This run uses the IHP SG13G2 PDK with a modified .lib file. The gates' delay, capacitance and power values were changed, so the results differ from those of the original IHP SG13G2. The other PDK files (.lef, .gds, wire RC) are unchanged.

<file path="src/rtl/dlfloat_dot_sequencer_if.sv">
// ---------------------------------------------------------------------------
// dlfloat_dot_sequencer_if
//   Bundles the signals around the dot-product sequencer: the 8-bit
//   header/operand input stream, the 8-bit result output stream, the
//   issue bus to the shared DLFloat16 MAC, and the status flags.
//
//   master : the sequencer's view (drives in_ready, out_*, mac_a/b/en/clr,
//            busy, err; receives in_data/in_valid, out_ready, mac_acc)
//   slave  : the surrounding logic's view (pin wrappers + MAC)
// ---------------------------------------------------------------------------
interface dlfloat_dot_sequencer_if;
    logic [7:0]  in_data;
    logic        in_valid;
    logic        in_ready;
    logic [7:0]  out_data;
    logic        out_valid;
    logic        out_ready;
    logic [15:0] mac_a;
    logic [15:0] mac_b;
    logic        mac_en;
    logic        mac_clr;
    logic [15:0] mac_acc;
    logic        busy;
    logic        err;

    modport master (
        input  in_data, in_valid, out_ready, mac_acc,
        output in_ready, out_data, out_valid, mac_a, mac_b, mac_en, mac_clr,
               busy, err
    );

    modport slave (
        output in_data, in_valid, out_ready, mac_acc,
        input  in_ready, out_data, out_valid, mac_a, mac_b, mac_en, mac_clr,
               busy, err
    );
endinterface

</file>
<file path="src/rtl/dlfloat_dot_sequencer.sv">
// ---------------------------------------------------------------------------
// dlfloat_dot_sequencer
//   Byte-serial controller that runs a shared DLFloat16 MAC through an
//   N-element dot product. A length byte N is followed by N groups of four
//   operand bytes (A hi, A lo, B hi, B lo). Each pair is issued with a
//   one-cycle mac_en; the first pair of a vector also raises mac_clr. After
//   MAC_LAT cycles of drain the accumulator is captured and returned as two
//   bytes, MSB first. N=0 returns 16'h0000 without touching the MAC.
//
//   Ports:
//     clk    : clock
//     rst_n  : asynchronous active-low reset (aborts any operation)
//     bus    : dlfloat_dot_sequencer_if.master (streams, MAC bus, busy, err)
// ---------------------------------------------------------------------------
module dlfloat_dot_sequencer #(
    parameter int MAC_LAT = 2,
    parameter int LEN_W   = 8
) (
    input  logic                      clk,
    input  logic                      rst_n,
    dlfloat_dot_sequencer_if.master   bus
);

    localparam int DCW = $clog2(MAC_LAT + 1);

    typedef enum logic [2:0] {
        S_IDLE, S_LOAD, S_ISSUE, S_DRAIN, S_SEND_HI, S_SEND_LO
    } state_t;

    state_t             r_state;
    state_t             w_next_state;
    logic [LEN_W-1:0]   r_remaining;
    logic               r_first;
    logic [1:0]         r_byte_idx;
    logic [DCW-1:0]     r_drain_cnt;
    logic [15:0]        r_result;
    logic [15:0]        r_mac_a;
    logic [15:0]        r_mac_b;
    logic               r_err;

    logic               w_in_ready;
    logic               w_out_valid;
    logic               w_mac_en;
    logic               w_in_accept;
    logic [LEN_W-1:0]   w_hdr;

    assign w_in_accept = bus.in_valid && w_in_ready;
    assign w_hdr       = LEN_W'(bus.in_data);

    // State register.
    always_ff @(posedge clk or negedge rst_n) begin
        if (!rst_n) begin
            r_state <= S_IDLE;
        end else begin
            // NOTE: sequential state uses non-blocking assignments so every
            // flop samples pre-edge values regardless of statement order.
            r_state <= w_next_state;
        end
    end

    // Next-state and handshake outputs.
    always_comb begin
        // NOTE: every output of this block gets a default first; a path that
        // left one unassigned would infer a latch.
        w_next_state = r_state;
        w_in_ready   = 1'b0;
        w_out_valid  = 1'b0;
        w_mac_en     = 1'b0;
        case (r_state)
            S_IDLE: begin
                w_in_ready = 1'b1;
                if (w_in_accept)
                    w_next_state = (w_hdr == '0) ? S_SEND_HI : S_LOAD;
            end
            S_LOAD: begin
                w_in_ready = 1'b1;
                if (w_in_accept && r_byte_idx == 2'd3)
                    w_next_state = S_ISSUE;
            end
            S_ISSUE: begin
                w_mac_en     = 1'b1;
                w_next_state = (r_remaining == LEN_W'(1)) ? S_DRAIN : S_LOAD;
            end
            S_DRAIN: begin
                if (r_drain_cnt == DCW'(1))
                    w_next_state = S_SEND_HI;
            end
            S_SEND_HI: begin
                w_out_valid = 1'b1;
                if (bus.out_ready)
                    w_next_state = S_SEND_LO;
            end
            S_SEND_LO: begin
                w_out_valid = 1'b1;
                if (bus.out_ready)
                    w_next_state = S_IDLE;
            end
            default: w_next_state = S_IDLE;
        endcase
    end

    // Datapath: operand assembly, counters, result capture, sticky error.
    always_ff @(posedge clk or negedge rst_n) begin
        if (!rst_n) begin
            r_remaining <= '0;
            r_first     <= 1'b0;
            r_byte_idx  <= '0;
            r_drain_cnt <= '0;
            r_result    <= '0;
            r_mac_a     <= '0;
            r_mac_b     <= '0;
            r_err       <= 1'b0;
        end else begin
            case (r_state)
                S_IDLE: begin
                    if (w_in_accept) begin
                        r_err <= 1'b0;
                        if (w_hdr != '0) begin
                            r_remaining <= w_hdr;
                            r_first     <= 1'b1;
                            r_byte_idx  <= '0;
                        end else begin
                            r_result <= '0;
                        end
                    end
                end
                S_LOAD: begin
                    if (w_in_accept) begin
                        case (r_byte_idx)
                            2'd0: r_mac_a[15:8] <= bus.in_data;
                            2'd1: r_mac_a[7:0]  <= bus.in_data;
                            2'd2: r_mac_b[15:8] <= bus.in_data;
                            default: r_mac_b[7:0] <= bus.in_data;
                        endcase
                        // Two-bit index wraps 3 -> 0 on the fourth byte.
                        r_byte_idx <= r_byte_idx + 2'd1;
                    end
                end
                S_ISSUE: begin
                    // All-ones is the "bad operand" marker; still issued.
                    if (r_mac_a == 16'hFFFF || r_mac_b == 16'hFFFF)
                        r_err <= 1'b1;
                    r_first     <= 1'b0;
                    r_remaining <= r_remaining - LEN_W'(1);
                    if (r_remaining == LEN_W'(1))
                        r_drain_cnt <= DCW'(MAC_LAT);
                end
                S_DRAIN: begin
                    r_drain_cnt <= r_drain_cnt - DCW'(1);
                    // Last drain cycle is MAC_LAT cycles after the final mac_en.
                    if (r_drain_cnt == DCW'(1))
                        r_result <= bus.mac_acc;
                end
                default: ;
            endcase
        end
    end

    // in_ready is decoded from IDLE/LOAD; gating it with rst_n keeps every
    // output low while reset is held.
    assign bus.in_ready  = w_in_ready && rst_n;
    assign bus.out_valid = w_out_valid;
    assign bus.out_data  = !w_out_valid           ? 8'h00          :
                           (r_state == S_SEND_LO) ? r_result[7:0]  :
                                                    r_result[15:8];
    assign bus.mac_a     = r_mac_a;
    assign bus.mac_b     = r_mac_b;
    assign bus.mac_en    = w_mac_en;
    assign bus.mac_clr   = w_mac_en && r_first;
    assign bus.busy      = (r_state != S_IDLE);
    assign bus.err       = r_err;

endmodule

</file>
<file path="src/flat_wrapper.sv">
// flat-port wrapper written by rule: the top's interface ports become plain ports
module dlfloat_dot_sequencer_flat 
#(
    parameter int MAC_LAT = 2,
    parameter int LEN_W   = 8
)
  (clk, rst_n, bus_in_data, bus_in_valid, bus_out_ready, bus_mac_acc, bus_in_ready, bus_out_data, bus_out_valid, bus_mac_a, bus_mac_b, bus_mac_en, bus_mac_clr, bus_busy, bus_err);
  dlfloat_dot_sequencer_if bus_i ();
  input  logic clk;
  input  logic rst_n;
  input wire logic [$bits(bus_i.in_data)-1:0] bus_in_data;
  input wire logic [$bits(bus_i.in_valid)-1:0] bus_in_valid;
  input wire logic [$bits(bus_i.out_ready)-1:0] bus_out_ready;
  input wire logic [$bits(bus_i.mac_acc)-1:0] bus_mac_acc;
  output wire logic [$bits(bus_i.in_ready)-1:0] bus_in_ready;
  output wire logic [$bits(bus_i.out_data)-1:0] bus_out_data;
  output wire logic [$bits(bus_i.out_valid)-1:0] bus_out_valid;
  output wire logic [$bits(bus_i.mac_a)-1:0] bus_mac_a;
  output wire logic [$bits(bus_i.mac_b)-1:0] bus_mac_b;
  output wire logic [$bits(bus_i.mac_en)-1:0] bus_mac_en;
  output wire logic [$bits(bus_i.mac_clr)-1:0] bus_mac_clr;
  output wire logic [$bits(bus_i.busy)-1:0] bus_busy;
  output wire logic [$bits(bus_i.err)-1:0] bus_err;
  assign bus_i.in_data = bus_in_data;
  assign bus_i.in_valid = bus_in_valid;
  assign bus_i.out_ready = bus_out_ready;
  assign bus_i.mac_acc = bus_mac_acc;
  assign bus_in_ready = bus_i.in_ready;
  assign bus_out_data = bus_i.out_data;
  assign bus_out_valid = bus_i.out_valid;
  assign bus_mac_a = bus_i.mac_a;
  assign bus_mac_b = bus_i.mac_b;
  assign bus_mac_en = bus_i.mac_en;
  assign bus_mac_clr = bus_i.mac_clr;
  assign bus_busy = bus_i.busy;
  assign bus_err = bus_i.err;
  dlfloat_dot_sequencer #(.MAC_LAT(MAC_LAT), .LEN_W(LEN_W)) u_core (.clk(clk), .rst_n(rst_n), .bus(bus_i));
endmodule
</file>
<file path="config.mk">
export PLATFORM = ihp-sg13g2
export DESIGN_NAME = dlfloat_dot_sequencer_flat
export DESIGN_NICKNAME = d
export VERILOG_FILES = /design/src/rtl/dlfloat_dot_sequencer_if.sv /design/src/rtl/dlfloat_dot_sequencer.sv /design/src/flat_wrapper.sv
export SDC_FILE = /design/constraint.sdc
export NUM_CORES = 1
export LEC_CHECK = 0
export BUFFER_PORTS_ARGS = -buffer_cell sg13g2_buf_2
export CORE_MARGIN = 24
export CORE_UTILIZATION = 58
export DETAILED_ROUTE_END_ITERATION = 10
export HOLD_SLACK_MARGIN = 0.05
export LIB_FILES = /design/modified/sg13g2_stdcell_typ_1p20V_25C.lib
export PLACE_DENSITY = 0.83
export SETUP_SLACK_MARGIN = 0.2
export SYNTH_ARGS = -nofsm -noshare
export SYNTH_HDL_FRONTEND = slang
export SYNTH_SLANG_ARGS = --single-unit
</file>
<file path="constraint.sdc">
create_clock -name clk -period 1.2 [get_ports clk]
set_input_delay 0.24 -clock clk [delete_from_list [all_inputs] [get_ports clk]]
set_output_delay 0.24 -clock clk [all_outputs]
set_load 0.005 [all_outputs]
</file>
<file path="ihp-sg13g2_excerpts/config.mk">
# Excerpt of ihp-sg13g2/config.mk
# The design's config.mk overrides what is set with ?=.
export DONT_USE_CELLS += \
sg13g2_lgcp_1 \
sg13g2_sighold \
sg13g2_slgcp_1 \
sg13g2_dfrbp_2
export MIN_ROUTING_LAYER    ?= Metal2
export MAX_ROUTING_LAYER    ?= Metal5
</file>
<file path="ihp-sg13g2_excerpts/tech.lef">
# Excerpt of ihp-sg13g2/lef/sg13g2_tech.lef
LAYER Metal1
  TYPE ROUTING ;
  DIRECTION HORIZONTAL ;
  PITCH 0.42 ;
  WIDTH 0.16 ;
END Metal1
LAYER Metal2
  TYPE ROUTING ;
  DIRECTION VERTICAL ;
  PITCH 0.48 ;
  WIDTH 0.20 ;
END Metal2
LAYER Metal3
  TYPE ROUTING ;
  DIRECTION HORIZONTAL ;
  PITCH 0.42 ;
  WIDTH 0.20 ;
END Metal3
LAYER Metal4
  TYPE ROUTING ;
  DIRECTION VERTICAL ;
  PITCH 0.48 ;
  WIDTH 0.20 ;
END Metal4
LAYER Metal5
  TYPE ROUTING ;
  DIRECTION HORIZONTAL ;
  PITCH 0.42 ;
  WIDTH 0.20 ;
END Metal5
# Excerpt of ihp-sg13g2/lef/sg13g2_stdcell.lef
SITE CoreSite
  CLASS CORE ;
  SIZE 0.48 BY 3.78 ;
END CoreSite
</file>
<file path="ihp-sg13g2_excerpts/setRC.tcl">
# Excerpt of ihp-sg13g2/setRC.tcl
# Resistance in kohm and capacitance in pF, per um of wire. Final timing uses extracted values instead.
set_layer_rc -layer Metal2 -resistance 2.53519E-03 -capacitance 1.69121E-04
set_layer_rc -layer Metal3 -resistance 1.54329E-03 -capacitance 1.82832E-04
set_layer_rc -layer Metal4 -resistance 6.31424E-04 -capacitance 1.66454E-04
set_layer_rc -layer Metal5 -resistance 6.84051E-04 -capacitance 8.57431E-05
set_wire_rc -signal -resistance 2.07259E-03 -capacitance 1.73072E-04
set_wire_rc -clock -resistance 2.48603E-03 -capacitance 1.44812E-04
</file>
<file path="ihp-sg13g2_excerpts/modified/cells.lib">
/* modified .lib (not the original values) */
/* An excerpt, not the whole library; the values are the modified ones that the flow read. It holds,
   for a selection of cell families, the type with the most instances after synthesis of the first
   run. It also covers part of the worst setup path after layout of the first run. Some of that
   path's arcs have their delay table, with only the index points near the path's slews and loads.
   Where several tables fit an arc's edges, the slowest sets its delay; tables that set no delay on
   this path are left out. Further tables are examples, with their first few index points only.
   Other cells, attributes and tables are omitted. */
/* /design/modified/sg13g2_stdcell_typ_1p20V_25C.lib (modified) */
library (sg13g2_stdcell_typ_1p20V_25C) {
  delay_model : table_lookup;
  capacitive_load_unit (1,pf);
  leakage_power_unit : "1pW";
  time_unit : "1ns";
  voltage_unit : "1V";
  nom_voltage : 1.2;
  power_lut_template (POWER_7x7ds1) {
    variable_1 : input_transition_time;
    variable_2 : total_output_net_capacitance;
  }
  lu_table_template (TIMING_DELAY_7x7ds1) {
    variable_1 : input_net_transition;
    variable_2 : total_output_net_capacitance;
  }
  power_lut_template (passive_POWER_7x1ds1) {
    variable_1 : input_transition_time;
  }
  cell (sg13g2_a221oi_1) {
    area : 14.5152;
    pin (Y) {
      direction : "output";
      function : "!((A1*A2)+(B1*B2)+C1)";
      timing () {
        related_pin : "B2";
        timing_sense : negative_unate;
        timing_type : combinational;
        when : "(A1 * !A2 * B1 * !C1)";
        cell_rise (TIMING_DELAY_7x7ds1) {
          index_1 ("0.0186, 0.0966, 0.174");
          index_2 ("0.001, 0.0234");
          values ( \
            "0.0987491, 0.282348", \
            "0.125366, 0.310583", \
            "0.14489, 0.335194" \
          );
        }
      }
    }
    pin (A1) {
      direction : "input";
      capacitance : 0.00332254;
      rise_capacitance : 0.0032942;
      fall_capacitance : 0.00335087;
    }
    pin (A2) {
      direction : "input";
      capacitance : 0.00336277;
      rise_capacitance : 0.00341685;
      fall_capacitance : 0.00330869;
    }
    pin (B1) {
      direction : "input";
      capacitance : 0.00327547;
      rise_capacitance : 0.00326616;
      fall_capacitance : 0.00328479;
    }
    pin (B2) {
      direction : "input";
      capacitance : 0.00338306;
      rise_capacitance : 0.00345548;
      fall_capacitance : 0.00331065;
    }
    pin (C1) {
      direction : "input";
      capacitance : 0.00319861;
      rise_capacitance : 0.00328537;
      fall_capacitance : 0.00311184;
    }
  }
  cell (sg13g2_a22oi_1) {
    area : 10.8486;
    cell_leakage_power : 190.245;
    pin (Y) {
      direction : "output";
      function : "!((A1*A2)+(B1*B2))";
    }
    pin (A1) {
      direction : "input";
      capacitance : 0.00347604;
      rise_capacitance : 0.00345024;
      fall_capacitance : 0.00350185;
    }
    pin (A2) {
      direction : "input";
      capacitance : 0.00346717;
      rise_capacitance : 0.00352471;
      fall_capacitance : 0.00340965;
    }
    pin (B1) {
      direction : "input";
      capacitance : 0.00340241;
      rise_capacitance : 0.00355606;
      fall_capacitance : 0.00324878;
    }
    pin (B2) {
      direction : "input";
      capacitance : 0.00337724;
      rise_capacitance : 0.00344824;
      fall_capacitance : 0.00330624;
    }
  }
  cell (sg13g2_and2_1) {
    area : 9.072;
    cell_leakage_power : 180.269;
    pin (X) {
      direction : "output";
      function : "(A*B)";
    }
    pin (A) {
      direction : "input";
      capacitance : 0.00193235;
      rise_capacitance : 0.00193372;
      fall_capacitance : 0.00193096;
    }
    pin (B) {
      direction : "input";
      capacitance : 0.00192745;
      rise_capacitance : 0.00196802;
      fall_capacitance : 0.00188688;
    }
  }
  cell (sg13g2_and2_2) {
    area : 10.8864;
    pin (X) {
      direction : "output";
      function : "(A*B)";
      timing () {
        related_pin : "A";
        timing_sense : positive_unate;
        timing_type : combinational;
        cell_rise (TIMING_DELAY_7x7ds1) {
          index_1 ("0.0186, 0.0966");
          index_2 ("0.001, 0.0468, 0.078");
          values ( \
            "0.046786, 0.091147, 0.116232", \
            "0.0675119, 0.112353, 0.137437" \
          );
        }
      }
      timing () {
        related_pin : "B";
        timing_sense : positive_unate;
        timing_type : combinational;
        cell_fall (TIMING_DELAY_7x7ds1) {
          index_1 ("0.0186, 0.0966, 0.174");
          index_2 ("0.001, 0.0468");
          values ( \
            "0.0424633, 0.0793275", \
            "0.0650632, 0.102422", \
            "0.0810705, 0.119588" \
          );
        }
      }
    }
    pin (A) {
      direction : "input";
      capacitance : 0.00192937;
      rise_capacitance : 0.00193241;
      fall_capacitance : 0.00192632;
    }
    pin (B) {
      direction : "input";
      capacitance : 0.00194045;
      rise_capacitance : 0.00198467;
      fall_capacitance : 0.00189622;
    }
  }
  cell (sg13g2_buf_4) {
    area : 14.5152;
    cell_leakage_power : 347.475;
    pin (X) {
      direction : "output";
      function : "A";
    }
    pin (A) {
      direction : "input";
      capacitance : 0.00403534;
      rise_capacitance : 0.00420653;
      fall_capacitance : 0.00386417;
    }
  }
  cell (sg13g2_buf_8) {
    area : 23.5872;
    pin (X) {
      direction : "output";
      function : "A";
      timing () {
        related_pin : "A";
        timing_sense : positive_unate;
        timing_type : combinational;
        cell_rise (TIMING_DELAY_7x7ds1) {
          index_1 ("0.0186, 0.0966, 0.174");
          index_2 ("0.001, 0.1872");
          values ( \
            "0.0536356, 0.123563", \
            "0.0899314, 0.160987", \
            "0.113545, 0.186486" \
          );
        }
      }
    }
    pin (A) {
      direction : "input";
      capacitance : 0.0093367;
      rise_capacitance : 0.00949265;
      fall_capacitance : 0.00918076;
    }
  }
  cell (sg13g2_dfrbpq_1) {
    area : 48.9888;
    cell_leakage_power : 387.992;
    pin (Q) {
      direction : "output";
      function : "IQ";
    }
    pin (CLK) {
      direction : "input";
      capacitance : 0.00224344;
      rise_capacitance : 0.00240517;
      fall_capacitance : 0.00205475;
      internal_power () {
        rise_power (passive_POWER_7x1ds1) {
          index_1 ("0.0186, 0.0966, 0.174");
          values ( \
            "0.0112677, 0.0108737, 0.0109006" \
          );
        }
      }
    }
    pin (D) {
      direction : "input";
      capacitance : 0.00114989;
      rise_capacitance : 0.00114172;
      fall_capacitance : 0.00115807;
    }
    pin (RESET_B) {
      direction : "input";
      capacitance : 0.00412019;
      rise_capacitance : 0.00412824;
      fall_capacitance : 0.00411349;
    }
    ff (IQ,IQN) {
      clear : "RESET_B'";
      clocked_on : "CLK";
      next_state : "D";
    }
  }
  cell (sg13g2_dfrbpq_2) {
    area : 50.8032;
    pin (Q) {
      direction : "output";
      function : "IQ";
      timing () {
        related_pin : "CLK";
        timing_sense : non_unate;
        timing_type : rising_edge;
        cell_fall (TIMING_DELAY_7x7ds1) {
          index_1 ("0.0186, 0.0966");
          index_2 ("0.0468, 0.078");
          values ( \
            "0.17646, 0.203456", \
            "0.205339, 0.232364" \
          );
        }
      }
    }
    pin (CLK) {
      direction : "input";
      capacitance : 0.00225104;
      rise_capacitance : 0.00241305;
      fall_capacitance : 0.00206203;
    }
    pin (D) {
      direction : "input";
      capacitance : 0.00115286;
      rise_capacitance : 0.0011448;
      fall_capacitance : 0.00116092;
    }
    pin (RESET_B) {
      direction : "input";
      capacitance : 0.00415588;
      rise_capacitance : 0.00416427;
      fall_capacitance : 0.00414889;
    }
    ff (IQ,IQN) {
      clear : "RESET_B'";
      clocked_on : "CLK";
      next_state : "D";
    }
  }
  cell (sg13g2_inv_1) {
    area : 5.4432;
    cell_leakage_power : 78.754;
    pin (Y) {
      direction : "output";
      function : "!(A)";
      timing () {
        related_pin : "A";
        timing_sense : negative_unate;
        timing_type : combinational;
        cell_rise (TIMING_DELAY_7x7ds1) {
          index_1 ("0.0186, 0.0966");
          index_2 ("0.001, 0.0234, 0.039");
          values ( \
            "0.0115162, 0.0475423, 0.0717567", \
            "0.0223067, 0.0713322, 0.0965115" \
          );
        }
      }
    }
    pin (A) {
      direction : "input";
      capacitance : 0.00223661;
      rise_capacitance : 0.00227698;
      fall_capacitance : 0.00219625;
    }
  }
  cell (sg13g2_mux2_1) {
    area : 18.144;
    cell_leakage_power : 243.876;
    pin (X) {
      direction : "output";
      function : "(!S*A0)+(S*A1)";
      timing () {
        related_pin : "A0";
        timing_sense : positive_unate;
        timing_type : combinational;
        cell_rise (TIMING_DELAY_7x7ds1) {
          index_1 ("0.0186, 0.0966");
          index_2 ("0.001, 0.0234, 0.039");
          values ( \
            "0.0505456, 0.0957274, 0.124127", \
            "0.0732667, 0.118661, 0.147123" \
          );
        }
      }
      internal_power () {
        related_pin : "S";
        rise_power (POWER_7x7ds1) {
          index_1 ("0.0186, 0.0966");
          index_2 ("0.001, 0.0234");
          values ( \
            "0.0100752, 0.0104977", \
            "0.00997383, 0.0103749" \
          );
        }
      }
    }
    pin (A0) {
      direction : "input";
      capacitance : 0.00314202;
      rise_capacitance : 0.00319;
      fall_capacitance : 0.00309403;
    }
    pin (A1) {
      direction : "input";
      capacitance : 0.00325961;
      rise_capacitance : 0.0033074;
      fall_capacitance : 0.00321182;
    }
    pin (S) {
      direction : "input";
      capacitance : 0.00570685;
      rise_capacitance : 0.00575915;
      fall_capacitance : 0.00565455;
    }
  }
  cell (sg13g2_nand2_1) {
    area : 7.2576;
    cell_leakage_power : 85.3079;
    pin (Y) {
      direction : "output";
      function : "!(A*B)";
      timing () {
        related_pin : "A";
        timing_sense : negative_unate;
        timing_type : combinational;
        cell_rise (TIMING_DELAY_7x7ds1) {
          index_1 ("0.0186, 0.0966");
          index_2 ("0.001, 0.0234");
          values ( \
            "0.0140852, 0.0538534", \
            "0.0270975, 0.0802981" \
          );
        }
      }
    }
    pin (A) {
      direction : "input";
      capacitance : 0.0024819;
      rise_capacitance : 0.00251777;
      fall_capacitance : 0.00244603;
    }
    pin (B) {
      direction : "input";
      capacitance : 0.00256118;
      rise_capacitance : 0.00266259;
      fall_capacitance : 0.00245977;
    }
  }
  cell (sg13g2_nor2_1) {
    area : 7.2576;
    cell_leakage_power : 77.9481;
    pin (Y) {
      direction : "output";
      function : "!(A+B)";
      timing () {
        related_pin : "A";
        timing_sense : negative_unate;
        timing_type : combinational;
        cell_rise (TIMING_DELAY_7x7ds1) {
          index_1 ("0.0186, 0.0966, 0.174");
          index_2 ("0.001, 0.0234, 0.039");
          values ( \
            "0.0247493, 0.102021, 0.154991", \
            "0.0387103, 0.120384, 0.173531", \
            "0.0462961, 0.136406, 0.190231" \
          );
        }
      }
    }
    pin (A) {
      direction : "input";
      capacitance : 0.0022501;
      rise_capacitance : 0.00222901;
      fall_capacitance : 0.00227119;
    }
    pin (B) {
      direction : "input";
      capacitance : 0.0021601;
      rise_capacitance : 0.00221465;
      fall_capacitance : 0.00210555;
    }
  }
  cell (sg13g2_o21ai_1) {
    area : 9.072;
    cell_leakage_power : 107.644;
    pin (Y) {
      direction : "output";
      function : "!((A1+A2)*B1)";
      timing () {
        related_pin : "A1";
        timing_sense : negative_unate;
        timing_type : combinational;
        cell_rise (TIMING_DELAY_7x7ds1) {
          index_1 ("0.0186, 0.0966, 0.174");
          index_2 ("0.001, 0.0234, 0.039");
          values ( \
            "0.0447838, 0.14983, 0.221759", \
            "0.0638834, 0.171541, 0.24366", \
            "0.0763023, 0.190123, 0.262505" \
          );
        }
      }
      internal_power () {
        related_pin : "B1";
        rise_power (POWER_7x7ds1) {
          index_1 ("0.0186, 0.0966");
          index_2 ("0.001, 0.0234, 0.039");
          values ( \
            "0.00150174, 0.00195714, 0.00195038", \
            "0.00136574, 0.00174785, 0.0017824" \
          );
        }
      }
    }
    pin (A1) {
      direction : "input";
      capacitance : 0.00269724;
      rise_capacitance : 0.00277134;
      fall_capacitance : 0.00262314;
    }
    pin (A2) {
      direction : "input";
      capacitance : 0.00267248;
      rise_capacitance : 0.00282203;
      fall_capacitance : 0.00252293;
    }
    pin (B1) {
      direction : "input";
      capacitance : 0.0025677;
      rise_capacitance : 0.0026397;
      fall_capacitance : 0.00249571;
    }
  }
  cell (sg13g2_or2_1) {
    area : 9.072;
    cell_leakage_power : 125.236;
    pin (X) {
      direction : "output";
      function : "(A+B)";
      timing () {
        related_pin : "A";
        timing_sense : positive_unate;
        timing_type : combinational;
        cell_rise (TIMING_DELAY_7x7ds1) {
          index_1 ("0.0186, 0.0966, 0.174");
          index_2 ("0.001, 0.0234");
          values ( \
            "0.035511, 0.0770748", \
            "0.0589242, 0.100818", \
            "0.0740231, 0.116464" \
          );
        }
      }
    }
    pin (A) {
      direction : "input";
      capacitance : 0.00204906;
      rise_capacitance : 0.00204122;
      fall_capacitance : 0.0020569;
    }
    pin (B) {
      direction : "input";
      capacitance : 0.00190661;
      rise_capacitance : 0.00194964;
      fall_capacitance : 0.00186357;
    }
  }
  cell (sg13g2_xor2_1) {
    area : 14.5152;
    cell_leakage_power : 168.183;
    pin (X) {
      direction : "output";
      function : "(A^B)";
      timing () {
        related_pin : "A";
        timing_sense : non_unate;
        timing_type : combinational;
        cell_rise (TIMING_DELAY_7x7ds1) {
          index_1 ("0.0186, 0.0966, 0.174");
          index_2 ("0.001, 0.0234");
          values ( \
            "0.0369975, 0.12012", \
            "0.0550239, 0.140973", \
            "0.0660555, 0.158527" \
          );
        }
      }
    }
    pin (A) {
      direction : "input";
      capacitance : 0.00626234;
      rise_capacitance : 0.00633688;
      fall_capacitance : 0.0061878;
    }
    pin (B) {
      direction : "input";
      capacitance : 0.00559781;
      rise_capacitance : 0.00568628;
      fall_capacitance : 0.00550935;
    }
  }
}
</file>
Results with the modified .lib:
After elaboration in Yosys (flattened, before gate mapping)
Index checks and enable logic that the tools add are counted.
{"block": "word_totals", "reg_bits": 65, "latchBits": 0, "ram_bits": 0, "romBits": 0, "in_bits": 28, "output_inout_bits": 46, "elab_cells": 96, "memories": 0}
{"block": "classes", "add_sub_neg": 3, "mul": 0, "div": 0, "magnitude_cmp": 0, "eq_ne": 22, "shifts": 0, "mux": 32, "bitwise_logic": 1, "reduce_logical": 27}
{"cell": "$mux W16", "count": 3}
{"cell": "$eq A16 B16 Y1 const B", "count": 2}
{"cell": "$mux W8", "count": 4}
{"cell": "$pmux W16 S2", "count": 1}
{"cell": "$mux W3", "count": 6}
{"cell": "$pmux W3 S6", "count": 1}
{"cell": "$reduce_and A3 Y1", "count": 6}
{"cell": "$pmux W8 S2", "count": 1}
{"cell": "$ne A2 B1 Y1 const B", "count": 7}
{"cell": "$mux W2", "count": 5}
{"cell": "$eq A8 B1 Y1 const B", "count": 1}
{"cell": "$logic_not A8 Y1", "count": 1}
{"cell": "$pmux W2 S2", "count": 2}
{"cell": "$reduce_and A4 Y1", "count": 2}
{"cell": "$reduce_bool A2 Y1", "count": 4}
{"cell": "$reduce_bool A8 Y1", "count": 1}
{"cell": "$sub A8 B1 Y8 const B", "count": 1}
{"cell": "$mux W1", "count": 7}
{"cell": "$eq A3 B2 Y1 const B", "count": 2}
{"cell": "$eq A3 B3 Y1 const B", "count": 2}
{"cell": "$ne A2 B2 Y1 const B", "count": 3}
{"cell": "$reduce_and A5 Y1", "count": 1}
{"cell": "$eq A2 B1 Y1 const B", "count": 2}
{"cell": "$eq A2 B2 Y1 const B", "count": 2}
{"cell": "other kinds (13)", "count": 18}

Depth between registers and ports, before layout
Gate-level depths: netlist of the first run.
{"block": "depth", "ltp_word": 7, "depth_mapped": 8, "depth_no_buf": 6}

Least setup slack after synthesis of the first run
OpenSTA, ideal clock, no wires.
{"block": "synth_path", "path_type": "in2reg", "from": "input port bus_in_data[3]", "to": "register u_core.r_remaining[6]", "setup_ps": 93, "t_arrival_ps": 719, "required_time_ps": 1107, "setup_slack_ps": 388, "path_stages": 6, "n_path_buf": 1, "cell_sequence": "nor4_1 -> nand2_1 -> o21ai_1 -> buf_2 -> o21ai_1 -> o21ai_1"}
{"block": "synth_between", "elab_chain_cells": 3}
{"element": "start, declared", "line_no": "flat_wrapper.sv:11", "source": "input wire logic [$bits(bus_i.in_data)-1:0] bus_in_data;"}
{"element": "$reduce_bool A8 Y1", "line_no": "dlfloat_dot_sequencer.sv:118", "source": "if (w_hdr != '0) begin"}
{"element": "$ne A2 B1 Y1 (no line)"}
{"element": "$reduce_and A3 Y1 (no line)"}
{"element": "end signal, assigned", "line_no": "dlfloat_dot_sequencer.sv:119", "source": "r_remaining <= w_hdr;"}
{"element": "end signal, assigned", "line_no": "dlfloat_dot_sequencer.sv:144", "source": "r_remaining <= r_remaining - LEN_W'(1);"}
{"element": "end, declared", "line_no": "dlfloat_dot_sequencer.sv:32", "source": "logic [LEN_W-1:0] r_remaining;"}
Every way passes these cells.
A chain may end at the register's enable or synchronous reset.

Worst setup path after layout of the first run
{"block": "layout_path", "from": "register u_core.r_state[0]", "to": "register u_core.r_result[6]"}
{"block": "layout_between", "elab_chain_cells": 6, "elab_cells_between_ends": 12, "classes_between": "eq/ne: 5; mux: 2; reduce/logical: 5"}
{"element": "start, declared", "line_no": "dlfloat_dot_sequencer.sv:30", "source": "state_t r_state;"}
{"element": "start signal, assigned", "line_no": "dlfloat_dot_sequencer.sv:57", "source": "r_state <= w_next_state;"}
{"element": "$eq A3 B1 Y1 / $logic_not A3 Y1 (equally long branches)", "line_no": "dlfloat_dot_sequencer.sv:69, dlfloat_dot_sequencer.sv:114"}
{"element": "$reduce_or A2 Y1 (no line)"}
{"element": "$mux W1", "line_no": "dlfloat_dot_sequencer.sv:69", "source": "case (r_state)"}
{"element": "$logic_and A1 B1 Y1", "line_no": "dlfloat_dot_sequencer.sv:47", "source": "assign w_in_accept = bus.in_valid && w_in_ready;"}
{"element": "$ne A2 B1 Y1 (no line)"}
{"element": "$reduce_and A4 Y1 (no line)"}
{"element": "end signal, assigned", "line_no": "dlfloat_dot_sequencer.sv:152", "source": "r_result <= bus.mac_acc;"}
{"element": "end, declared", "line_no": "dlfloat_dot_sequencer.sv:36", "source": "logic [15:0] r_result;"}
Several ways; a longest one is shown, not always the timed one.

Cells and area after synthesis of the first run, for the excerpt's cell types
{"cell_type": "dfrbpq_1", "count": 65, "area_um2": 3184.3}
{"cell_type": "mux2_1", "count": 33, "area_um2": 598.8}
{"cell_type": "inv_1", "count": 28, "area_um2": 152.4}
{"cell_type": "o21ai_1", "count": 24, "area_um2": 217.7}
{"cell_type": "a22oi_1", "count": 19, "area_um2": 206.1}
{"cell_type": "nand2_1", "count": 15, "area_um2": 108.9}
{"cell_type": "and2_1", "count": 14, "area_um2": 127.0}
{"cell_type": "nor2_1", "count": 13, "area_um2": 94.3}
{"cell_type": "buf_4", "count": 4, "area_um2": 58.1}
{"cell_type": "buf_8", "count": 3, "area_um2": 70.8}
{"cell_type": "a221oi_1", "count": 3, "area_um2": 43.5}
{"cell_type": "or2_1", "count": 2, "area_um2": 18.1}
{"cell_type": "xor2_1", "count": 1, "area_um2": 14.5}
{"cell_type": "other types (14)", "count": 69, "area_um2": 678.6}
{"cell_type": "total", "count": 293, "area_um2": 5573.1}

Cell delays on the worst setup path of the routed design of the first run
With extracted wires. A load is pins plus wire; the timer also models wire resistance, so a delay can differ from the table's value at that load.
{"block": "layout_launch", "path_type": "reg2reg", "launch_clk_at_ns": 0.3210}
{"cell_type": "dfrbpq_2", "pins": "CLK to Q", "edge_in_out": "rise to fall", "input_wire_delay_ns": 0.0000, "input_transition_ns": 0.0302, "output_load_pF": 0.0470, "cell_delay_ns": 0.1806}
{"cell_type": "buf_2", "pins": "A to X", "edge_in_out": "fall to fall", "input_wire_delay_ns": 0.0005, "input_transition_ns": 0.0626, "output_load_pF": 0.0059, "cell_delay_ns": 0.0846}
{"cell_type": "buf_1", "pins": "A to X", "edge_in_out": "fall to fall", "input_wire_delay_ns": 0.0000, "input_transition_ns": 0.0229, "output_load_pF": 0.0050, "cell_delay_ns": 0.0618}
{"cell_type": "and2_2", "pins": "B to X", "edge_in_out": "fall to fall", "input_wire_delay_ns": 0.0001, "input_transition_ns": 0.0242, "output_load_pF": 0.0257, "cell_delay_ns": 0.0637}
{"cell_type": "a221oi_1", "pins": "B2 to Y", "edge_in_out": "fall to rise", "input_wire_delay_ns": 0.0004, "input_transition_ns": 0.0306, "output_load_pF": 0.0139, "cell_delay_ns": 0.2089}
{"cell_type": "buf_1", "pins": "A to X", "edge_in_out": "rise to rise", "input_wire_delay_ns": 0.0002, "input_transition_ns": 0.2136, "output_load_pF": 0.0091, "cell_delay_ns": 0.1303}
{"cell_type": "and2_2", "pins": "A to X", "edge_in_out": "rise to rise", "input_wire_delay_ns": 0.0001, "input_transition_ns": 0.0491, "output_load_pF": 0.0263, "cell_delay_ns": 0.0794}
{"cell_type": "buf_8", "pins": "A to X", "edge_in_out": "rise to rise", "input_wire_delay_ns": 0.0002, "input_transition_ns": 0.0396, "output_load_pF": 0.0474, "cell_delay_ns": 0.0804}
{"cell_type": "a22oi_1", "pins": "A2 to Y", "edge_in_out": "rise to fall", "input_wire_delay_ns": 0.0004, "input_transition_ns": 0.0349, "output_load_pF": 0.0037, "cell_delay_ns": 0.0612}
{"cell_type": "inv_1", "pins": "A to Y", "edge_in_out": "fall to rise", "input_wire_delay_ns": 0.0000, "input_transition_ns": 0.0536, "output_load_pF": 0.0058, "cell_delay_ns": 0.0253}
{"block": "layout_path_end", "t_arrival_ns": 1.2991, "required_time_ns": 1.4345, "setup_slack_ns": 0.1353}

Results with the modified .lib:
==> impl_results.md, run 1 <==
* Status: finished, violations left
* Failing checks: fanout limit
* Peak clock frequency supported by timing at 939 MHz
* Root buffer cell: sg13g2_buf_4
* Clock tree from TritonCTS: done
* Final max-slew violation count at 0
* Min-Delay Path Class: in -> reg
* Clock transition at the registers of the reported paths at 30 ps
* Final Cycle Share at 0.887
* Worst path cell trace: buf_2 -> buf_1 -> and2_2 -> a221oi_1 -> buf_1 -> and2_2 -> buf_8 -> a22oi_1 -> inv_1
* Type of destination of the critical path: flop
* Final sum of negative setup slack at 0 ps
* Antenna violations before repair at 0
* Detailed-routing iteration count for the pre-antenna-repair pass at 4
* RD Place Congestion at 0.542
* Max Clock Skew at 2.41 ps
* Startpoint kind of the worst setup timing path: flop
* Worst-Margin Slew at 252 ps
* # diodes at 0
* Well tap count at 0
* Largest family of logic cells by synthesized area: simple AND/OR/NAND/NOR gates
* Number of levels the H-tree was split into at 4
* Largest fanout on the critical path at 8
* Number of clock sinks at 65
* Setup repair after global routing missed its margin: true
* Final Critical Period at 1060 ps
* Setup Crit Path Kind: reg -> reg
* Syn Inst Count at 293
* Number of remaining DRC errors at 0
* Unique masters post-synth at 27
* Crit-path slowest cell: sg13g2_a221oi_1
* Number of nets in the layout at 453
* Synthesized area divided by synthesized cell count at 19.0 um2
* Synthesized netlist net count at 321
* Synth Warn # at 1
* Fraction of final layout cells sized beyond drive strength 1 at 0.295
* Post-DP HPWL at 9300 um
* Floorplan die height at 146 um
* Worst skew pair latency at 320 ps
* Overflow left after global routing at 0
* Row count at 25
* Multiplexer fraction of the synthesized cell area at 0.107
* Clock tree buffer depth at 2
* Number of setup violations in the final report at 0
* Chip Width at 146 um
* Number of violations reported at the end of detailed-routing iteration 0 at 266
* Aggregate global-route resource usage at 0.0794
* I/O pin total at 74
* Arr. time, crit path at 1300 ps
* Vias per cell at 6.29
* Post-synthesis compound-gate area fraction at 0.117
* Number of max-fanout violations in the final report at 1
* Endpoints failing hold at 0
* Final ANT Viol Nets at 0
* Starting utilization of the core area at 0.602
* Areal power density over the cells at 1310 nW/um2
* Via count at 2756
* Num CTS Buffers at 17
* Count of port buffers added during placement at 73
* Worst path max stage delay at 210 ps
* # Max-Cap Violations at 0
* Peak supply drop at 0.00997 V
* Wire length of the first global-routing pass at 18800 um
* Avg WL per Cell at 28.7 um
* Sequential cell area fraction in the yosys report at 0.571
* Simple-Gate Fraction of Synth Area at 0.141
* XOR/XNOR share of the synthesized area at 0.00260
* Final non-filler cell area at 7190 um2
* Std-Cell Core Area at 9250 um2
* Worst rel slew slack at 0.899
* Register bit total from synthesis at 65
* Standard cell area after detailed placement at 6290 um2
* Die Footprint at 21300 um2
* Largest net degree at the start of global routing at 17
* Reported leakage power at 180 nW
* Via count of the first global-routing pass at 2743
* Routed wire length at 12600 um
* Data required, critical path at 1430 ps
* Post-synthesis to final-layout area growth at 28.9%
* Area of the mapped netlist at 5570 um2
==> cells by family (layout without fill, tap and decap cells) <==
| kind of cell | after synthesis | count (layout) |
|---|---|---|
| AO/OA/AOI/OAI | 65 | 65 |
| XOR/XNOR | 1 | 1 |
| AND/OR/NAND/NOR | 87 | 87 |
| buffers and inverters | 42 | 187 |
| multiplexers | 33 | 33 |
| flip-flops | 65 | 65 |
==> cells in the final DEF, fill, tap and decap left out, drive strengths merged, types with 2 or more instances in the layout <==
| cell type | instances |
|---|---|
| a21o | 3 |
| a21oi | 16 |
| a221oi | 3 |
| a22oi | 19 |
| and2 | 14 |
| buf | 158 |
| dfrbpq | 65 |
| inv | 28 |
| mux2 | 33 |
| nand2 | 15 |
| nand2b | 13 |
| nand3 | 3 |
| nand4 | 10 |
| nor2 | 13 |
| nor2b | 3 |
| nor3 | 3 |
| nor4 | 7 |
| o21ai | 24 |
| or2 | 2 |
==> power by group <==
group | internal, mW | switching (mW) | total (mW)
clock network | 1.09 | 0.598 | 1.68
logic | 1.58 | 1.21 | 2.79
registers | 4.44 | 0.509 | 4.95
total | 7.11 | 2.31 | 9.42
==> cell usage after synthesis <==
library cell | instances | area, um2
sg13g2_dfrbpq_1 | 65 | 3180
sg13g2_mux2_1 | 33 | 599
sg13g2_inv_1 | 28 | 152
sg13g2_o21ai_1 | 24 | 218
sg13g2_a22oi_1 | 19 | 206
sg13g2_a21oi_1 | 16 | 145
sg13g2_nand2_1 | 15 | 109
sg13g2_and2_1 | 14 | 127
sg13g2_nand2b_1 | 13 | 118
sg13g2_nor2_1 | 13 | 94.3
sg13g2_nand4_1 | 10 | 109
sg13g2_nor4_1 | 7 | 76.2
sg13g2_buf_2 | 4 | 36.3
sg13g2_buf_4 | 4 | 58.1
sg13g2_a21o_1 | 3 | 38.1
sg13g2_a221oi_1 | 3 | 43.5
sg13g2_buf_1 | 3 | 21.8
sg13g2_buf_8 | 3 | 70.8
sg13g2_nand3_1 | 3 | 27.2
sg13g2_nor2b_1 | 3 | 27.2
sg13g2_nor3_1 | 3 | 27.2
sg13g2_or2_1 | 2 | 18.1
sg13g2_and3_1 | 1 | 12.7
sg13g2_and4_1 | 1 | 14.5
sg13g2_nand3b_1 | 1 | 12.7
sg13g2_or3_1 | 1 | 12.7
sg13g2_xor2_1 | 1 | 14.5
==> per-layer routing <==
metal	up-vias	global-route usage	routed length (um)
Metal5	-	0	0
Metal4	0	0.00639	964
Metal3	142	0.121	5470
Metal2	1258	0.200	6130
Metal1	1356	-	-
==> cell type report <==
type	instances	area [um2]
Inverter	28	160
Fill cell	339	2070
Clock buffer	32	501
Multi-Input combinational cell	186	2130
Sequential cell	65	3190
Timing Repair Buffer	127	1210
==> metrics by stage <==
stage	std cells	setup slack (ps)	hold WS, ps	power, mW	util
2_1_floorplan	293	388	189	6.33	-
3_3_place_gp	385	196	198	7.16	0.680
3_5_place_dp	385	111	209	7.27	0.680
4_1_cts	425	163	59.7	9.18	0.752
5_1_grt	438	92.3	54.2	9.90	0.776
6_report	438	135	70.4	9.42	0.776
==> final timing paths <==
check	startpoint	depth (start not counted)	slack (ps)	end
worst min register to register	u_core.r_remaining[4]	2	210	u_core.r_remaining[4]
min in group asynchronous	rst_n	1	120	u_core.r_result[1]
worst max register to register	u_core.r_state[0]	9	140	u_core.r_result[6]
worst max-delay path	u_core.r_state[0]	9	140	u_core.r_result[6]
max in group asynchronous	rst_n	3	650	u_core.bus.mac_a[10]
worst min-delay path	bus_mac_acc[13]	3	70	u_core.r_result[13]
==> state kept, by name, indices dropped and copies added, names as in the netlist <==
name	flops
u_core.bus.err	1
u_core.bus.mac_a	16
u_core.bus.mac_b	16
u_core.r_byte_idx	2
u_core.r_drain_cnt	2
u_core.r_first	1
u_core.r_remaining	8
u_core.r_result	16
u_core.r_state	3
==> worst max-delay path, delay by kind of cell (launching register included) <==
family                 cells  cell delay [ps]
DFF                        1              180
AOI/OAI and AO/OA          2              270
and+or+nand+nor            2              140
buffers and inverters      5              380
==> what timing repair did <==
action                     CTS  global route
hold buffers                 0             1
setup endpoints to repair   12            31
hold endpoints to repair     0             1
gates resized for setup     21            26
setup buffers                8            12
pin swaps                   10             4
(Power assumes the default switching activity.)
==> inputs of run 2 (changes only) <==
Settings changed: ABC_AREA from default to 1, CORE_UTILIZATION 58 to 59, HOLD_SLACK_MARGIN 0.05 to default, PLACE_DENSITY 0.83 to 0.84, SLEW_MARGIN from default to 25.
Results with the modified .lib:
==> impl_results.md, run 2 <==
* Status: finished, violations left
* Failing checks: fanout limit
* Startpoint kind of the worst setup timing path: flop
* Synthesized netlist net count at 456
* Antenna violations before repair at 0
* Floorplan die height at 149 um
* Area of the mapped netlist at 6010 um2
* Clock power frac at 0.190
* Max Clock Skew at 5.03 ps
* Largest net degree at the start of global routing at 17
* Flop pwr share at 0.539
* Reported leakage power at 185 nW
* I/O pin total at 74
* Setup repair after global routing missed its margin: true
* Routed wire length at 12600 um
* Via count of the first global-routing pass at 3096
* Commonest cells after routing, fill and taps aside: 152 x sg13g2_nand2_1, 75 x sg13g2_buf_2, 62 x sg13g2_dfrbpq_1, 56 x sg13g2_nor2_1, 56 x sg13g2_buf_1
* Critical hold path startpoint: bus_mac_acc[6]
* Standard cell area after detailed placement at 6740 um2
* Hold Path Cell Cnt at 3
* Worst hold-check slack at 32.5 ps
* Synth Warn # at 1
* Min-Delay Path Class: in -> reg
* Final non-filler cell area at 7410 um2
* FF-to-FF path depth at 7
* Well tap count at 0
* Setup Crit Path Kind: reg -> out
* Starting utilization of the core area at 0.607
* Critical register-to-register path startpoint: u_core.r_state[0]
* RD Place Congestion at 0.560
* Post-route core utilization at 0.748
* Commonest non-fill, non-tap cell in the layout: sg13g2_nand2_1
* Aggregate global-route resource usage at 0.0807
* Vias per cell at 5.42
* # diodes at 0
* Placed insts at 521
* Primary flip-flop cell chosen by synthesis mapping: sg13g2_dfrbpq_1
* Sequential cell area fraction in the yosys report at 0.530
* Clock transition at the registers of the reported paths at 30 ps
* Worst rel slew slack at 0.922
* Endpoints failing hold at 0
* Commonest cells post-synth: 155 x sg13g2_nand2_1, 65 x sg13g2_dfrbpq_1, 58 x sg13g2_nor2_1, 52 x sg13g2_inv_1, 40 x sg13g2_o21ai_1
* Final Cycle Share at 0.877
* Peak supply drop at 0.0289 V
* Worst skew pair latency at 330 ps
* Relative contribution of combinational cells to total power at 0.271
* Total net switching power at 2.17 mW
* Die Footprint at 22200 um2
* Clock tree from TritonCTS: done
* Via count at 3076
* Arr. time, crit path at 810 ps
* Library cell with the largest summed area after synthesis: sg13g2_dfrbpq_1
* Syn Inst Count at 428
* Post-DP HPWL at 9790 um
* Synthesized area divided by synthesized cell count at 14.0 um2
* Area share of the leading cell type in the synthesized netlist at 0.530
* Share of total power consumed by net switching at 0.244
* Register bit total from synthesis at 65
* Final Critical Period at 1050 ps
* Overflow left after global routing at 0
* Number of nets in the layout at 583
* Unique masters post-synth at 20
* Worst setup startpoint: u_core.r_state[2]
* Final max-slew violation count at 0
* Clock tree buffer depth at 2
* Number of levels the H-tree was split into at 4
* Row count at 26
* Chip Width at 149 um
* Num CTS Buffers at 17
* Detailed-routing iteration count for the pre-antenna-repair pass at 4
* Areal power density over the cells at 1200 nW/um2
* Number of clock sinks at 65
* Worst-Margin Slew at 196 ps
* Number of setup violations in the final report at 0
* Most used standard cell by instance count after synthesis: sg13g2_nand2_1
* Filler instances at 451
* Avg WL per Cell at 22.2 um
* # Max-Cap Violations at 0
* Number of violations reported at the end of detailed-routing iteration 0 at 171
* Internal power component at 6.72 mW
* Most area-consuming cells after synthesis: sg13g2_dfrbpq_1 53%, sg13g2_nand2_1 19%, sg13g2_nor2_1 7.0%
* Post-synthesis to final-layout area growth at 23.2%
* Peak clock frequency supported by timing at 950 MHz
* Fraction of final layout cells sized beyond drive strength 1 at 0.204
* Largest fanout on the critical path at 8
* Register-to-register setup slack at 300 ps
* Number of max-fanout violations in the final report at 1
* Std-Cell Core Area at 9910 um2
* Wire length of the first global-routing pass at 19800 um
* Hold bufs inserted after CTS at 0
* Root buffer cell: sg13g2_buf_4
* Type of destination of the critical path: primary output
* Final Instance Count excl. Fillers at 568
* Count of port buffers added during placement at 73
* Final ANT Viol Nets at 0
* Data required, critical path at 960 ps
* Number of remaining DRC errors at 0
* Final sum of negative setup slack at 0 ps
[run 2: cell types whose count changed in the layout (fill, tap and decap cells not counted), sizes merged, moves of 8 or more]
cell	before	now
a21oi	16	7
a22oi	19	0
and2	14	0
buf	158	150
inv	28	54
mux2	33	0
nand2	15	158
nand2b	13	4
nand4	10	1
nor2	13	64
o21ai	24	40
[run 2: cell type report]
cell class	instances	area (um2)	share of cell area
Clock buffer	32	501	0.0676
Inverter	54	307	0.0414
Timing Repair Buffer	118	1030	0.138
Multi-Input combinational cell	299	2390	0.322
Sequential cell	65	3190	0.431
[run 2: power by group through the flow]
stage	clock network [mW]	registers (mW)	logic, mW
global route	1.82	4.88	2.74
finish	1.69	4.79	2.41
global placement	0	4.76	2.18
detailed placement	0	4.81	2.26
floorplan	0	4.69	1.47
CTS	1.70	4.79	2.37
[run 2: timing repair]
action | CTS | global route
resized for setup | 12 | 4
pin swaps | 5 | 8
endpoints found under the setup margin | 9 | 16
setup buffers | 8 | 7
[run 2: cells by family after synthesis]
group / share of synthesized area
AO/OA/AOI/OAI: 0.0709
flip-flops: 0.530
AND/OR/NAND/NOR: 0.319
XOR/XNOR: 0.00241
buffers and inverters: 0.0779
[run 2: worst paths after layout]
check	end
setup / recovery	bus_out_data[1]
hold / removal	u_core.r_result[6]
setup reg to reg	u_core.r_result[2]
hold reg to reg	u_core.r_result[13]
max in group asynchronous	u_core.r_remaining[7]
min in group asynchronous	u_core.r_result[8]
[run 2: layer usage]
metal   vias to the layer above  wire, um  share of wire  track usage
Metal2                     1334      6440           0.51        0.205
Metal1                     1633         -              -            -
Metal5                        -         0              0            0
Metal4                        0       743          0.059      0.00419
Metal3                      109      5440           0.43        0.123
[run 2: worst max-delay path: stages, from the launching register on]
cell and delay, ps:
sg13g2_dfrbpq_2 150, sg13g2_inv_4 20, sg13g2_nor2_2 30, sg13g2_nand2_2 40, sg13g2_buf_8 80, sg13g2_o21ai_1 70, sg13g2_buf_2 90
[run 2: metrics by stage]
| stage | worst slack (ps) | total power, mW |
|---|---|---|
| 3_3_place_gp | 328 | 6.94 |
| 2_1_floorplan | 541 | 6.17 |
| 4_1_cts | 129 | 8.86 |
| 6_report | 147 | 8.89 |
| 3_5_place_dp | 162 | 7.07 |
| 5_1_grt | 77.2 | 9.44 |
==> inputs of run 3 (changes only) <==
Settings changed: PLACE_DENSITY 0.84 to 0.95.
Results with the modified .lib:
==> impl_results.md, run 3 (same netlist as run 2, synthesis figures left out) <==
* Number of nets in the layout at 589
* Post-DP HPWL at 9760 um
* Flop pwr share at 0.534
* Worst skew pair latency at 330 ps
* Post-route core utilization at 0.757
* Total net switching power at 2.21 mW
* Final non-filler cell area at 7500 um2
* Status: finished, violations left
* Overflow left after global routing at 0
* Well tap count at 0
* Areal power density over the cells at 1200 nW/um2
* Detailed-routed wire length on Metal3 at 5670 um
* Type of destination of the critical path: primary output
* Failing checks: fanout limit
* Post-route setup slack at 128 ps
* Startpoint kind of the worst setup timing path: flop
* Row count at 26
* Final Critical Period at 1070 ps
* Arr. time, crit path at 830 ps
* Clock transition at the registers of the reported paths at 30 ps
* Number of max-fanout violations in the final report at 1
* Largest net degree at the start of global routing at 17
* Clock tree from TritonCTS: done
* Via count of the first global-routing pass at 3020
* Worst-Margin Slew at 198 ps
* Max Clock Skew at 8.18 ps
* Final Cycle Share at 0.893
* Final Instance Count excl. Fillers at 574
* Setup repair after global routing missed its margin: true
* RD Place Congestion at 0.568
* Starting utilization of the core area at 0.607
* # Max-Cap Violations at 0
* Die Footprint at 22200 um2
* Number of levels the H-tree was split into at 4
* Std-Cell Core Area at 9910 um2
* Relative contribution of combinational cells to total power at 0.279
* # diodes at 0
* Avg WL per Cell at 22.9 um
* Endpoints failing hold at 0
* Num CTS Buffers at 17
* I/O pin total at 74
* Worst Path Buf+Inv at 3
* Floorplan die height at 149 um
* Post-synthesis to final-layout area growth at 24.7%
* Via count at 3134
* Top Family by Delay on Critical Path: buffers and inverters
* Worst hold-check slack at 34.9 ps
* Standard cell area after detailed placement at 6700 um2
* Final sum of negative setup slack at 0 ps
* Largest fanout on the critical path at 8
* Worst path cell trace: inv_4 -> nor2_2 -> nand2_2 -> buf_8 -> o21ai_1 -> buf_2
* Root buffer cell: sg13g2_buf_4
* Worst slack after detailed placement at 322 ps
* Data required, critical path at 960 ps
* Peak clock frequency supported by timing at 933 MHz
* Length of routed wiring on Metal2 at 6800 um
* Worst path max stage delay at 150 ps
* Clock tree buffer depth at 2
* Chip Width at 149 um
* Clock power frac at 0.187
* Metal4 wire length at 635 um
* Placed insts at 518
* Antenna violations before repair at 0
* Count of port buffers added during placement at 73
* Number of clock sinks at 65
* Commonest cells after routing, fill and taps aside: 153 x sg13g2_nand2_1, 77 x sg13g2_buf_2, 62 x sg13g2_dfrbpq_1, 56 x sg13g2_nor2_1, 54 x sg13g2_buf_1
* Final ANT Viol Nets at 0
* Detailed-routing iteration count for the pre-antenna-repair pass at 4
* Aggregate global-route resource usage at 0.0794
* Commonest non-fill, non-tap cell in the layout: sg13g2_nand2_1
* Vias per cell at 5.46
* Number of violations reported at the end of detailed-routing iteration 0 at 224
* Number of setup violations in the final report at 0
* Reported leakage power at 185 nW
* Peak supply drop at 0.0115 V
* Setup Crit Path Kind: reg -> out
* Worst rel slew slack at 0.921
* Fraction of final layout cells sized beyond drive strength 1 at 0.202
* Min-Delay Path Class: in -> reg
* Power consumption at 8.96 mW
* Number of remaining DRC errors at 0
* Share of total power consumed by net switching at 0.247
* Routed wire length at 13100 um
* Internal power component at 6.75 mW
* Wire length of the first global-routing pass at 19200 um
* Crit-path slowest cell: sg13g2_dfrbpq_2
* Final max-slew violation count at 0
## run 3: cell types whose count changed in the layout (fill, tap and decap cells not counted)
cell / previous run / this run
sg13g2_nand2_2: 6 / 5
sg13g2_buf_8: 18 / 17
sg13g2_buf_2: 75 / 77
sg13g2_buf_1: 56 / 54
sg13g2_nand2_1: 152 / 153
sg13g2_dlygate4sd3_1: 0 / 7
## run 3: routing by layer
| layer | GRT usage | up-vias | part of all wire |
|---|---|---|---|
| Metal1 | - | 1644 | - |
| Metal2 | 0.203 | 1393 | 0.52 |
| Metal3 | 0.123 | 95 | 0.43 |
| Metal4 | 0.000629 | 2 | 0.048 |
| Metal5 | 0 | - | 0.0018 |
## run 3: area by class of cell
class | count | area (um2)
sequential | 65 | 3190
fill | 428 | 2410
multi-input combinational | 299 | 2380
timing repair buffer | 124 | 1120
clock buffer | 32 | 501
inverter | 54 | 307
## run 3: worst paths after layout
path,cells past startpoint,from,slack (ps),end
worst min-delay path,3,bus_mac_acc[3],30,u_core.r_result[3]
max in group asynchronous,3,rst_n,690,u_core.r_remaining[6]
worst min register to register,2,u_core.r_result[8],200,u_core.r_result[8]
worst max register to register,11,u_core.r_state[2],290,u_core.r_result[0]
worst max-delay path,6,u_core.r_state[2],130,bus_out_data[2]
min in group asynchronous,1,rst_n,90,u_core.r_result[1]
## run 3: timing repair
item / CTS / global route
setup endpoints to repair: 10 / 21
hold buffers: 0 / 7
pin swaps: 5 / 5
setup buffers: 11 / 6
hold endpoints to repair: 0 / 7
gates cloned: 0 / 0
resized for setup: 13 / 4
## run 3: tightest hold or removal path: stages
cell and delay (ps):
sg13g2_buf_2 50, sg13g2_nand2_1 20, sg13g2_nand2_1 20
## run 3: power by group through the flow
stage               logic, mW  registers, mW  clock network [mW]
floorplan                1.47           4.69                   0
global placement         2.16           4.76                   0
detailed placement       2.27           4.80                   0
CTS                      2.40           4.78                1.70
global route             2.78           4.87                1.82
finish                   2.50           4.78                1.68
